==> src/rtl/rs_alu_issue_ctrl_pkg.sv <==
// Shared sizing, FU encoding and entry layout for the ALU reservation station.
package rs_alu_issue_ctrl_pkg;

    localparam int unsigned RS_ENTRIES = 8;
    localparam int unsigned RS_IDX_W   = 3;
    localparam int unsigned RS_AGE_W   = 6;
    localparam int unsigned TAG_W      = 5;

    localparam logic FU_ALU0 = 1'b0;
    localparam logic FU_ALU1 = 1'b1;

    typedef logic [RS_AGE_W-1:0] age_t;
    typedef logic [TAG_W-1:0]    tag_t;

    typedef struct packed {
        logic fu;
        tag_t src1;
        logic src1_rdy;
        tag_t src2;
        logic src2_rdy;
        tag_t dest;
        logic dstval;
    } entry_t;

    // True when any of the three wakeup broadcasts carries this tag.
    function automatic logic tag_hit(input tag_t tag,
                                     input logic v0, input tag_t t0,
                                     input logic v1, input tag_t t1,
                                     input logic v2, input tag_t t2);
        return (v0 && t0 == tag) || (v1 && t1 == tag) || (v2 && t2 == tag);
    endfunction

    function automatic age_t age_sat_inc(input age_t age);
        return (age == '1) ? age : age + age_t'(1);
    endfunction

endpackage

==> src/rtl/rs_alu_issue_ctrl_age_select.sv <==
// Oldest-ready picker for one ALU port: maximum age wins, ties go to the lowest index.
module rs_alu_issue_ctrl_age_select
    import rs_alu_issue_ctrl_pkg::*;
#(
    parameter int unsigned Entries = RS_ENTRIES,
    parameter int unsigned IdxW    = RS_IDX_W
) (
    input  logic [Entries-1:0]             cand_i,
    input  logic [Entries-1:0][RS_AGE_W-1:0] age_i,
    output logic                           valid_o,
    output logic [IdxW-1:0]                idx_o
);

    age_t best_age;

    // Strict '>' keeps the earlier (lower) index on equal ages.
    always_comb begin
        valid_o  = 1'b0;
        idx_o    = '0;
        best_age = '0;
        for (int i = 0; i < int'(Entries); i++) begin
            if (cand_i[i] && (!valid_o || age_i[i] > best_age)) begin
                valid_o  = 1'b1;
                idx_o    = IdxW'(i);
                best_age = age_i[i];
            end
        end
    end

endmodule

==> src/rtl/rs_alu_issue_ctrl.sv <==
// 8-entry ALU reservation station controller: allocate, wakeup CAM, dual-port
// oldest-ready select, tag broadcast and occupancy tracking.
module rs_alu_issue_ctrl
    import rs_alu_issue_ctrl_pkg::*;
(
    input  logic                clk,
    input  logic                rst_n,
    input  logic                flush,
    input  logic                disp_valid,
    output logic                disp_ready,
    input  logic                disp_fu,
    input  logic [TAG_W-1:0]    disp_src1,
    input  logic                disp_src1_rdy,
    input  logic [TAG_W-1:0]    disp_src2,
    input  logic                disp_src2_rdy,
    input  logic [TAG_W-1:0]    disp_dest,
    input  logic                disp_dstval,
    output logic [RS_IDX_W-1:0] disp_idx,
    input  logic                ext_wk_valid,
    input  logic [TAG_W-1:0]    ext_wk_tag,
    input  logic                iss0_ready,
    output logic                iss0_valid,
    output logic [RS_IDX_W-1:0] iss0_idx,
    input  logic                iss1_ready,
    output logic                iss1_valid,
    output logic [RS_IDX_W-1:0] iss1_idx,
    output logic                wk0_valid,
    output logic [TAG_W-1:0]    wk0_tag,
    output logic                wk1_valid,
    output logic [TAG_W-1:0]    wk1_tag,
    output logic [RS_IDX_W:0]   occupancy
);

    logic [RS_ENTRIES-1:0] valid_q, valid_d;
    entry_t                ent_q [RS_ENTRIES];
    entry_t                ent_d [RS_ENTRIES];
    age_t                  age_q [RS_ENTRIES];
    age_t                  age_d [RS_ENTRIES];
    logic [RS_IDX_W:0]     occ_q, occ_d;

    logic [RS_ENTRIES-1:0]               cand0, cand1;
    logic [RS_ENTRIES-1:0][RS_AGE_W-1:0] age_vec;
    logic                                sel0_any, sel1_any;
    logic [RS_IDX_W-1:0]                 sel0_idx, sel1_idx;
    logic                                disp_accept;

    always_comb begin
        disp_ready = ~&valid_q;
        disp_idx   = '0;
        for (int i = RS_ENTRIES - 1; i >= 0; i--) begin
            if (!valid_q[i]) disp_idx = RS_IDX_W'(i);
        end
    end

    always_comb begin
        for (int i = 0; i < RS_ENTRIES; i++) begin
            cand0[i]   = valid_q[i] & ent_q[i].src1_rdy & ent_q[i].src2_rdy &
                         (ent_q[i].fu == FU_ALU0);
            cand1[i]   = valid_q[i] & ent_q[i].src1_rdy & ent_q[i].src2_rdy &
                         (ent_q[i].fu == FU_ALU1);
            age_vec[i] = age_q[i];
        end
    end

    rs_alu_issue_ctrl_age_select #(
        .Entries (RS_ENTRIES),
        .IdxW    (RS_IDX_W)
    ) u_sel0 (
        .cand_i  (cand0),
        .age_i   (age_vec),
        .valid_o (sel0_any),
        .idx_o   (sel0_idx)
    );

    rs_alu_issue_ctrl_age_select #(
        .Entries (RS_ENTRIES),
        .IdxW    (RS_IDX_W)
    ) u_sel1 (
        .cand_i  (cand1),
        .age_i   (age_vec),
        .valid_o (sel1_any),
        .idx_o   (sel1_idx)
    );

    always_comb begin
        iss0_valid = sel0_any & iss0_ready & ~flush;
        iss1_valid = sel1_any & iss1_ready & ~flush;
        iss0_idx   = iss0_valid ? sel0_idx : '0;
        iss1_idx   = iss1_valid ? sel1_idx : '0;
        wk0_valid  = iss0_valid & ent_q[sel0_idx].dstval;
        wk1_valid  = iss1_valid & ent_q[sel1_idx].dstval;
        wk0_tag    = wk0_valid ? ent_q[sel0_idx].dest : '0;
        wk1_tag    = wk1_valid ? ent_q[sel1_idx].dest : '0;
        occupancy  = occ_q;
    end

    assign disp_accept = disp_valid & disp_ready & ~flush;

    always_comb begin
        valid_d = valid_q;
        for (int i = 0; i < RS_ENTRIES; i++) begin
            ent_d[i] = ent_q[i];
            age_d[i] = age_q[i];
            if (valid_q[i]) begin
                if (tag_hit(ent_q[i].src1, wk0_valid, wk0_tag, wk1_valid, wk1_tag,
                            ext_wk_valid, ext_wk_tag)) ent_d[i].src1_rdy = 1'b1;
                if (tag_hit(ent_q[i].src2, wk0_valid, wk0_tag, wk1_valid, wk1_tag,
                            ext_wk_valid, ext_wk_tag)) ent_d[i].src2_rdy = 1'b1;
                age_d[i] = age_sat_inc(age_q[i]);
            end
        end
        if (iss0_valid) valid_d[sel0_idx] = 1'b0;
        if (iss1_valid) valid_d[sel1_idx] = 1'b0;
        // Sources produced by a same-cycle grant or external wakeup arrive already ready.
        if (disp_accept) begin
            valid_d[disp_idx] = 1'b1;
            age_d[disp_idx]   = '0;
            ent_d[disp_idx]   = '{
                fu:       disp_fu,
                src1:     disp_src1,
                src1_rdy: disp_src1_rdy | tag_hit(disp_src1, wk0_valid, wk0_tag, wk1_valid,
                                                  wk1_tag, ext_wk_valid, ext_wk_tag),
                src2:     disp_src2,
                src2_rdy: disp_src2_rdy | tag_hit(disp_src2, wk0_valid, wk0_tag, wk1_valid,
                                                  wk1_tag, ext_wk_valid, ext_wk_tag),
                dest:     disp_dest,
                dstval:   disp_dstval
            };
        end
        if (flush) valid_d = '0;
    end

    always_comb begin
        occ_d = occ_q + {{RS_IDX_W{1'b0}}, disp_accept}
                      - {{RS_IDX_W{1'b0}}, iss0_valid}
                      - {{RS_IDX_W{1'b0}}, iss1_valid};
        if (flush) occ_d = '0;
    end

    always_ff @(posedge clk or negedge rst_n) begin
        if (!rst_n) begin
            valid_q <= '0;
            occ_q   <= '0;
            for (int i = 0; i < RS_ENTRIES; i++) begin
                ent_q[i] <= '0;
                age_q[i] <= '0;
            end
        end else begin
            valid_q <= valid_d;
            occ_q   <= occ_d;
            for (int i = 0; i < RS_ENTRIES; i++) begin
                ent_q[i] <= ent_d[i];
                age_q[i] <= age_d[i];
            end
        end
    end

endmodule
==> config.mk <==
export PLATFORM = ihp-sg13g2
export DESIGN_NAME = rs_alu_issue_ctrl
export DESIGN_NICKNAME = d
export VERILOG_FILES = /design/src/rtl/rs_alu_issue_ctrl_pkg.sv /design/src/rtl/rs_alu_issue_ctrl_age_select.sv /design/src/rtl/rs_alu_issue_ctrl.sv
export SDC_FILE = /design/constraint.sdc
export NUM_CORES = 1
export LEC_CHECK = 0
export BUFFER_PORTS_ARGS = -buffer_cell sg13g2_buf_4
export CORE_MARGIN = 18
export CORE_UTILIZATION = 28
export DETAILED_ROUTE_END_ITERATION = 8
export PLACE_DENSITY = 0.49
export SYNTH_ARGS = -nofsm -noshare
export SYNTH_HDL_FRONTEND = slang
export SYNTH_SLANG_ARGS = --single-unit
==> constraint.sdc <==
create_clock -name clk -period 13 [get_ports clk]
set_input_delay 1.95 -clock clk [delete_from_list [all_inputs] [get_ports clk]]
set_output_delay 1.95 -clock clk [all_outputs]
set_load 0.005 [all_outputs]
# After elaboration in Yosys (flattened, before gate mapping)
# Cells that the tools add are included.
dict set report classes {
  add_sub_neg 11
  mul 0
  div_mod_pow 0
  order_cmp 24
  n_eq_ne 62
  shifts 0
  mux 128
  n_bitwise 61
  n_reduce_logical 138
}
# operator n
set op_table {}
lappend op_table {{5-bit == test} 54}
lappend op_table {{6-bit 2-to-1 mux} 35}
lappend op_table {{152-bit bitwise mux} 1}
lappend op_table {{146-bit 2-to-1 mux} 1}
lappend op_table {{19-bit binary-select mux with 3-bit select} 2}
lappend op_table {{6-bit greater-than comparator} 14}
lappend op_table {{1-bit logical AND} 72}
lappend op_table {{19-bit demux with 3-bit select} 1}
lappend op_table {{3-bit 2-to-1 mux} 18}
lappend op_table {{1-bit 2-to-1 mux} 53}
lappend op_table {{1-bit logical OR} 50}
lappend op_table {{6-bit by 1-bit adder with 6-bit output, second input constant} 8}
lappend op_table {{48-bit bitwise AND} 1}
lappend op_table {{6-bit == test, second input constant} 8}
lappend op_table {{48-bit 2-to-1 mux} 1}
lappend op_table {{48-bit inverter} 1}
lappend op_table {{1-bit bitwise AND} 40}
lappend op_table {{8-bit 2-to-1 mux} 4}
lappend op_table {{19-bit 2-to-1 mux} 1}
lappend op_table {{6-bit demux with 3-bit select} 1}
lappend op_table {{8-bit bitwise AND} 2}
lappend op_table {{8-bit inverter} 2}
lappend op_table {{1-bit logical NOT} 15}
lappend op_table {{4-bit >= comparator, second input constant} 3}
lappend op_table {{other kinds (14)} 36}
dict set report word_totals {
  regBits 212
  latchBits 0
  mem_bits_rw 0
  rom_bits 0
  input_bits 31
  out_inout_bits 28
  word_cells 490
  memories 0
}

# Longest topological paths before layout
# Gate-level depths: netlist (run 1).
dict set report logic_depth {
  depth_word 46
  depth_mapped 46
  mapped_depth_nobuf 29
}

# Cells and area by module
# Synthesis (run 1) repeated with hierarchy kept, for this count alone.
dict set report hier_totals {
  cells_unflattened 2133
  hier_area_um2 32017.0
}
# mod n_inst cells_each area_per_inst_um2
set by_module_without_submodules {}
lappend by_module_without_submodules {rs_alu_issue_ctrl 1 1369 24448.6}
lappend by_module_without_submodules {rs_alu_issue_ctrl_age_select 2 382 3784.2}

# Worst setup path before layout (run 1)
# OpenSTA, ideal clock, no wires.
dict set report synth_path {
  path_type {register -> output}
  start {register age_q[38] (netlist bit)}
  end {output port wk1_tag[1]}
  t_arrival_ns 4.559
  required_ns 11.050
  slack_ns 6.491
  path_stages_with_launch 41
  cell_sequence {dfrbpq_1 -> buf_8 -> inv_4 -> a221oi_1 -> a221oi_1 -> buf_4 -> o21ai_1 -> buf_4 -> mux2_1 -> a221oi_1 -> nor3_2 -> o21ai_1 -> buf_1 -> a21oi_1 -> nor4_2 -> buf_8 -> o21ai_1 -> buf_8 -> [... 5 more ...] -> o21ai_1 -> and4_1 -> a221oi_1 -> buf_8 -> a221oi_1 -> nand3b_1 -> buf_4 -> a21o_2 -> buf_8 -> nor2_1 -> buf_4 -> a22oi_1 -> buf_2 -> a221oi_1 -> o21ai_1 -> buf_4 -> nor2_2 -> buf_2}
}
dict set report synth_between {
  elab_chain_cells 34
}
# element line_no
set synth_lines {}
lappend synth_lines {{start: declaration} rs_alu_issue_ctrl.sv:37} ;# age_t age_q [RS_ENTRIES];
lappend synth_lines {{start signal: indexed assignment} rs_alu_issue_ctrl.sv:153} ;# age_q[i] <= age_d[i];
lappend synth_lines {{6-bit greater-than comparator} rs_alu_issue_ctrl_age_select.sv:22} ;# if (cand_i[i] && (!valid_o || age_i[i] > best_age)) begin
lappend synth_lines {{1-bit logical OR} rs_alu_issue_ctrl_age_select.sv:22}
lappend synth_lines {{1-bit logical AND} rs_alu_issue_ctrl_age_select.sv:22}
lappend synth_lines {{6-bit 2-to-1 mux or 1-bit 2-to-1 mux (tied branches)} rs_alu_issue_ctrl_age_select.sv:22}
lappend synth_lines {{6-bit greater-than comparator or 1-bit logical NOT (tied branches)} rs_alu_issue_ctrl_age_select.sv:22}
lappend synth_lines {{1-bit logical OR} rs_alu_issue_ctrl_age_select.sv:22}
lappend synth_lines {{1-bit logical AND} rs_alu_issue_ctrl_age_select.sv:22}
lappend synth_lines {{6-bit 2-to-1 mux or 1-bit 2-to-1 mux (tied branches)} rs_alu_issue_ctrl_age_select.sv:22}
lappend synth_lines {{[... 17 more ...]} -}
lappend synth_lines {{1-bit logical OR} rs_alu_issue_ctrl_age_select.sv:22}
lappend synth_lines {{1-bit logical AND} rs_alu_issue_ctrl_age_select.sv:22}
lappend synth_lines {{3-bit 2-to-1 mux} rs_alu_issue_ctrl_age_select.sv:22}
lappend synth_lines {{3-bit inverter with 4-bit output (implied by the code)} {rs_alu_issue_ctrl.sv:91, rs_alu_issue_ctrl.sv:93}}
lappend synth_lines {{19-bit binary-select mux with 3-bit select} {rs_alu_issue_ctrl.sv:91, rs_alu_issue_ctrl.sv:93}}
lappend synth_lines {{6-bit 2-to-1 mux (implied by the code) (2 in series)} rs_alu_issue_ctrl.sv:93} ;# wk1_tag = wk1_valid ? ent_q[sel1_idx].dest : '0;
lappend synth_lines {{1-bit bitwise AND} rs_alu_issue_ctrl.sv:91} ;# wk1_valid = iss1_valid & ent_q[sel1_idx].dstval;
lappend synth_lines {{5-bit 2-to-1 mux *} rs_alu_issue_ctrl.sv:93}
lappend synth_lines {{end: declaration} rs_alu_issue_ctrl.sv:30} ;# output logic [TAG_W-1:0] wk1_tag,
# Mark *: on every way between the ends. The rest lies on a longest branch, timed or not. The select of a mux whose other input is x is not followed.

# Worst setup path in the final report (run 1)
dict set report layout_path {
  start {register age_q[45] (netlist bit)}
  end {output port wk0_tag[4]}
}
dict set report layout_between {
  elab_chain_cells 35
}
# element line_no
set layout_lines {}
lappend layout_lines {{6-bit 2-to-1 mux *} rs_alu_issue_ctrl_age_select.sv:22}
lappend layout_lines {{6-bit greater-than comparator} rs_alu_issue_ctrl_age_select.sv:22}
lappend layout_lines {{1-bit logical OR} rs_alu_issue_ctrl_age_select.sv:22}
lappend layout_lines {{1-bit logical AND} rs_alu_issue_ctrl_age_select.sv:22}
lappend layout_lines {{6-bit 2-to-1 mux or 1-bit 2-to-1 mux (tied branches)} rs_alu_issue_ctrl_age_select.sv:22}
lappend layout_lines {{6-bit greater-than comparator or 1-bit logical NOT (tied branches)} rs_alu_issue_ctrl_age_select.sv:22}
lappend layout_lines {{1-bit logical OR} rs_alu_issue_ctrl_age_select.sv:22}
lappend layout_lines {{1-bit logical AND} rs_alu_issue_ctrl_age_select.sv:22}
lappend layout_lines {{[... 18 more ...]} -}
lappend layout_lines {{1-bit logical OR} rs_alu_issue_ctrl_age_select.sv:22}
lappend layout_lines {{1-bit logical AND} rs_alu_issue_ctrl_age_select.sv:22}
lappend layout_lines {{3-bit 2-to-1 mux} rs_alu_issue_ctrl_age_select.sv:22}
lappend layout_lines {{3-bit inverter with 4-bit output (implied by the code)} {rs_alu_issue_ctrl.sv:90, rs_alu_issue_ctrl.sv:92}}
lappend layout_lines {{19-bit binary-select mux with 3-bit select} {rs_alu_issue_ctrl.sv:90, rs_alu_issue_ctrl.sv:92}}
lappend layout_lines {{6-bit 2-to-1 mux (implied by the code) (2 in series)} rs_alu_issue_ctrl.sv:92} ;# wk0_tag = wk0_valid ? ent_q[sel0_idx].dest : '0;
lappend layout_lines {{1-bit bitwise AND} rs_alu_issue_ctrl.sv:90} ;# wk0_valid = iss0_valid & ent_q[sel0_idx].dstval;
lappend layout_lines {{5-bit 2-to-1 mux *} rs_alu_issue_ctrl.sv:92}
lappend layout_lines {{end: declaration} rs_alu_issue_ctrl.sv:28} ;# output logic [TAG_W-1:0] wk0_tag,
# Marked as above.

==> results of run 1 <==
[final timing paths]
check | end | slack (ns)
min | occupancy[3] | 0.32
max in group asynchronous | age_q[46] | 9.50
min in group asynchronous | ent_q[47] | 1.90
max | wk0_tag[4] | 3.69
min reg2reg | occupancy[3] | 0.32
max reg2reg | ent_q[145] | 4.96
[power groups by stage]
stage | combinational, mW | sequential (mW) | clock (mW)
CTS | 0.395 | 1.02 | 0.594
global placement | 0.389 | 1.03 | 0
finish | 0.402 | 1.02 | 0.598
global route | 0.434 | 1.03 | 0.621
detailed placement | 0.393 | 1.03 | 0
floorplan | 0.354 | 0.980 | 0
[worst register-to-register path: cells and delay by family, from the launching register on]
kind,cells,stage delay [ns]
compound gates,17,3.27
buf+inv,11,2.30
simple gates,6,1.59
mux,2,0.38
flops,1,0.22
xor+xnor,1,0.13
[registers in the layout, summed over array words and instances, names as in the netlist]
name       cells
ent_q        152
age_q         48
valid_q        8
occupancy      4
[layout make-up]
class	instances	area share (%)
multi-input combinational	1839	58.0
sequential	212	29.7
timing repair buffer	253	6.44
clock buffer	34	4.34
inverter	96	1.51
clock inverter	1	0.0155
[per-layer routing]
layer	global-route usage, %	vias to the layer above
Metal3	14.5	880
Metal2	19.0	8761
Metal5	0.204	-
Metal4	0.679	39
Metal1	-	8591
[cells in the mapped netlist (35+ instances only)]
cell type / instances / area share [%]
nand2b_1: 51 / 1.3
nand4_1: 45 / 1.4
a21o_1: 35 / 1.3
buf_1: 261 / 5.5
nor3_1: 62 / 1.6
a21oi_1: 133 / 3.5
o21ai_1: 207 / 5.4
dfrbpq_1: 212 / 30
a221oi_1: 84 / 3.5
a22oi_1: 40 / 1.3
and2_1: 52 / 1.4
buf_2: 53 / 1.4
xor2_1: 188 / 7.9
inv_1: 94 / 1.5
nor2_1: 156 / 3.3
mux2_1: 173 / 9.1
nand3_1: 120 / 3.1
xnor2_1: 75 / 3.1
buf_4: 44 / 1.8
nor4_1: 60 / 1.9
nand2_1: 214 / 4.5
[logic make-up (layout without fill, tap and decap cells)]
family	count (synthesis)	count (layout)	share of synthesized area, %
xor gates and xnor gates	263	263	11.0
muxes	177	177	9.34
AOI/OAI and AO/OA	503	503	15.1
buffers and inverters	471	384	11.4
DFF	212	212	30.0
and+or+nand+nor	896	896	23.2
==> impl_metrics.py, run 1 <==
metrics = {
    "outcome": {
        "status": "finished, final reports clean",
    },
    "power_and_ir_drop": {
        "p_switching_mw": 0.512,
        "comb_power_share_pct": 19.9,
        "power.leakage_nw": 5600,
        "p_int_mw": 1.50,
        "pwr-share-clk_pct": 29.6,
        "vdd_ir_drop_max_v": 0.00129,
        "pwr-share-seq_pct": 50.6,
        "fin_total_pwr_mw": 2.02,
        "p_sw_share_pct": 25.3,
        "p_per_area_nw_per_um2": 57.7,
    },
    "cells_and_area": {
        "fin_cells": 2435,
        "final_common_cell": "nand2_1",
        "multiInputGateArea_um2": 20300,
        "fillers": 8281,
        "utilization_pct": 28.7,
        "area_delta_synth_final_pct": 1.06,
        "mostFrequentLayoutCells": "nand2_1 (214), dfrbpq_1 (212), o21ai_1 (207)",
        "layout-drive-gt1-share_pct": 4.93,
        "regArea_um2": 10400,
        "diodes": 0,
        "nets": 2465,
        "final_area_um2": 35000,
    },
    "die": {
        "fp.coreArea_um2": 122000,
        "die_x_um": 388,
        "ios": 59,
        "die_h_um": 388,
        "dieArea_um2": 150000,
        "start_util_pct": 28.4,
        "fp-row-count": 92,
        "n_tap_cell": 0,
    },
    "routing": {
        "drtIter0Drc": 1429,
        "highest-signal-layer": "Metal5",
        "detail_route.first_pass.iterations": 6,
        "wire_per_inst_um": 41.4,
        "drt_drc_violations_left": 0,
        "via_per_inst": 7.50,
        "drt_wl_total_um": 101000,
        "dr_wl_metal4_um": 6440,
        "ant_nets": 0,
        "wl_metal2_um": 46100,
        "wl_metal3_um": 47400,
        "vias": 18300,
    },
    "cts": {
        "ctsResizeCount": 0,
        "postCtsSetupBuffers": 0,
        "clockBufferDepth": 3,
        "htree_levels": 2,
        "clk_pin_slew_ns": 0.03,
        "cts_tree": "built",
        "clkLatencyLatePin_ns": 0.27,
        "cts_buffers": 32,
        "clock-sinks": 212,
        "cts_hold_buf": 0,
        "cts_root_buf": "buf_16",
    },
    "sta": {
        "worst-slew-pin-transition_ns": 0.872,
        "drv_fanout": 0,
        "slew_headroom_pct": 65.2,
        "fin_worst_skew_ns": 0.00758,
        "fin_setup_tns_ns": 0,
        "drv_slew": 0,
        "hold_viol_final": 0,
        "period_share_pct": 71.6,
        "fmax_mhz": 107,
        "hold_ws_ns": 0.325,
        "grt_setup_unrepaired": "no",
        "setup_violations": 0,
        "fin_ws_ns": 3.69,
        "fin_crit_ns": 9.31,
    },
    "worst_hold_path": {
        "holdCritStartpoint": "occupancy[3]",
        "holdPathStages": 2,
        "min_path_type": "register to register",
    },
    "critical_path": {
        "reg2regPathDepth": 37,
        "cp_num_buf_inv": 11,
        "path_max_fanout": 8,
        "r2r-start": "age_q[45]",
        "start_kind": "register",
        "arrival_ns": 7.36,
        "cpMaxStageDelayCell": "nand3_1",
        "cp_num_cells": 33,
        "cp_common_cell": "buf_1",
        "critPathTopFamily": "compound AO/OA/AOI/OAI gates",
        "critical_path_class": "register to output port",
        "startpoint": "age_q[45]",
        "slowest_delay_ns": 0.71,
        "endpoint_kind": "output port",
        "critPathRequiredTime_ns": 11.05,
    },
    "grt": {
        "grt_pass1_wl_um": 145000,
        "antenna_found_initial": 0,
        "track_usage_pct": 8.51,
        "overflow": 0,
        "grt_pass1_vias": 18000,
        "grt_max_degree": 9,
    },
    "logic_synthesis": {
        "synth_cell_type_count": 41,
        "ys_seq_area_share_pct": 30.0,
        "syn_area_um2": 34700,
        "synth-seq-cells": 212,
        "synthFlopType": "dfrbpq_1",
        "synth_cells": 2522,
        "syn_nets": 2553,
        "yosysWarnings": 1,
        "syn-mean-instance-area_um2": 13.7,
    },
    "run": {
        "cap_viol_max_count": 0,
    },
    "placement": {
        "place_ws_ns": 4.11,
        "io_buffers": 58,
        "routabilityCongestion": 0.517,
        "dp_cells": 2400,
        "hpwl_um": 80000,
        "dpl_cell_area_um2": 33500,
    },
}
No activity file was read; power rests on OpenSTA's default activity.
==> inputs of run 2 (changes only) <==
==> constraint.sdc (replaced) <==
create_clock -name clk -period 9.4 [get_ports clk]
set_input_delay 1.41 -clock clk [delete_from_list [all_inputs] [get_ports clk]]
set_output_delay 1.41 -clock clk [all_outputs]
set_load 0.005 [all_outputs]
==> run 2 against run 1 <==
Non-clock buffer count rose by 5. Global-route usage barely moved. Clock-buffer cell count fell by 1.
==> impl_metrics.py, run 2 (synthesis gave the netlist of run 1 again) <==
metrics = {
    "sta": {
        "fmax_mhz": 117,
        "slew_headroom_pct": 64.1,
        "hold_viol_final": 0,
        "period_share_pct": 91.1,
        "fin_worst_skew_ns": 0.00647,
        "drv_slew": 0,
        "hold_ws_ns": 0.324,
        "fin_ws_ns": 0.838,
        "fin_crit_ns": 8.56,
        "worst-slew-pin-transition_ns": 0.901,
        "setup_violations": 0,
        "grt_setup_unrepaired": "no",
        "fin_setup_tns_ns": 0,
        "drv_fanout": 0,
    },
    "critical_path": {
        "critical_path_class": "register to output port",
        "critPathTopFamily": "simple AND/OR/NAND/NOR gates",
        "cp_num_buf_inv": 5,
        "slowest_delay_ns": 0.39,
        "path_max_fanout": 8,
        "cpMaxStageDelayCell": "a221oi_1",
        "endpoint_kind": "output port",
        "arrival_ns": 7.15,
        "start_kind": "register",
        "cp_common_cell": "o21ai_1",
        "critPathRequiredTime_ns": 7.99,
    },
    "die": {
        "n_tap_cell": 0,
        "ios": 59,
        "fp.coreArea_um2": 122000,
        "start_util_pct": 28.4,
        "fp-row-count": 92,
        "die_h_um": 388,
        "dieArea_um2": 150000,
        "die_x_um": 388,
    },
    "cts": {
        "htree_levels": 2,
        "clock-sinks": 212,
        "cts_root_buf": "buf_16",
        "clockBufferDepth": 3,
        "cts_tree": "built",
        "clk_pin_slew_ns": 0.03,
        "clkLatencyLatePin_ns": 0.27,
        "cts_buffers": 32,
    },
    "grt": {
        "grt_use_metal2_pct": 19.4,
        "grt_pass1_wl_um": 146000,
        "use_metal4_pct": 0.353,
        "track_usage_pct": 8.53,
        "grt.busiest_layer": "Metal2",
        "grt_use_metal3_pct": 14.7,
        "overflow": 0,
        "grt_max_degree": 9,
        "grt_pass1_vias": 17700,
        "antenna_found_initial": 0,
    },
    "power_and_ir_drop": {
        "vdd_ir_drop_max_v": 0.00114,
        "fin_total_pwr_mw": 2.79,
        "p_per_area_nw_per_um2": 79.7,
        "power.leakage_nw": 5590,
    },
    "routing": {
        "detail_route.first_pass.iterations": 5,
        "vias": 18200,
        "drtIter0Drc": 1466,
        "ant_nets": 0,
        "drt_drc_violations_left": 0,
        "drt_wl_total_um": 101000,
        "wire_per_inst_um": 41.4,
        "via_per_inst": 7.45,
    },
    "run": {
        "cap_viol_max_count": 0,
    },
    "placement": {
        "place_ws_ns": 0.939,
        "io_buffers": 58,
        "hpwl_um": 80200,
        "routabilityCongestion": 0.545,
    },
    "cells_and_area": {
        "top_regs": "ent_q x152, age_q x48, valid_q x8",
        "largest_register_ffs": 152,
        "final_common_cell": "nand2_1",
        "max_flop_register": "ent_q",
        "layout-drive-gt1-share_pct": 4.92,
        "mostFrequentLayoutCells": "nand2_1 (214), dfrbpq_1 (212), o21ai_1 (207)",
        "area_delta_synth_final_pct": 1.12,
        "fillers": 8341,
        "nets": 2470,
        "diodes": 0,
        "utilization_pct": 28.7,
    },
    "worst_hold_path": {
        "min_path_type": "register to register",
    },
    "outcome": {
        "status": "finished, final reports clean",
    },
}
run 2: changes by cell type in the layout (fill, tap and decap cells not counted), sizes merged:
cell  before  now
buf      287  291
run 2: final cells by class:
| class | count | area, um^2 | share of cell area (%) |
|---|---|---|---|
| flip-flops and latches | 212 | 10400 | 29.6 |
| clock buffers | 33 | 1500 | 4.27 |
| clock inverters | 1 | 10.9 | 0.0311 |
| inverters | 96 | 530 | 1.51 |
| multi-input cells | 1839 | 20300 | 58.0 |
| repair buffers | 258 | 2290 | 6.54 |
run 2: what timing repair did:
item                       in CTS  in global routing
setup endpoints to repair       0                  1
setup buffers                   0                  3
resized for setup               0                  0
hold buffers                    0                  0
run 2: metrics by stage:
step	std cells	cell area, um^2
after floorplan	2522	34700
after global placement	2402	33500
after detailed placement	2402	33500
after CTS	2436	35000
after global routing	2439	35000
final	2439	35000
run 2: tightest hold or removal path, cell delays in order (launching register included):
cell and delay [ns]:
dfrbpq_1 0.18, xnor2_1 0.08, nor2_1 0.03
run 2: final timing paths:
check                           cells past startpoint           end  slack [ns]    startpoint
max in group asynchronous                           7     age_q[47]        6.53         rst_n
worst max register to register                     35    ent_q[139]        1.35     age_q[45]
worst min-delay path                                2  occupancy[3]        0.32  occupancy[3]
min in group asynchronous                           1     ent_q[47]        1.34         rst_n
worst max-delay path                               29    wk0_tag[2]        0.84    valid_q[1]
worst min register to register                      2  occupancy[3]        0.32  occupancy[3]
run 2: power by group:
group / switching [mW] / internal (mW) / total, mW
logic: 0.321 / 0.234 / 0.555
clock network: 0.304 / 0.512 / 0.821
registers: 0.0864 / 1.33 / 1.42
run 2: layer usage:
metal	routed length [um]	vias up
Metal5	265	-
Metal4	5210	17
Metal3	47900	725
Metal2	47700	8830
Metal1	-	8591
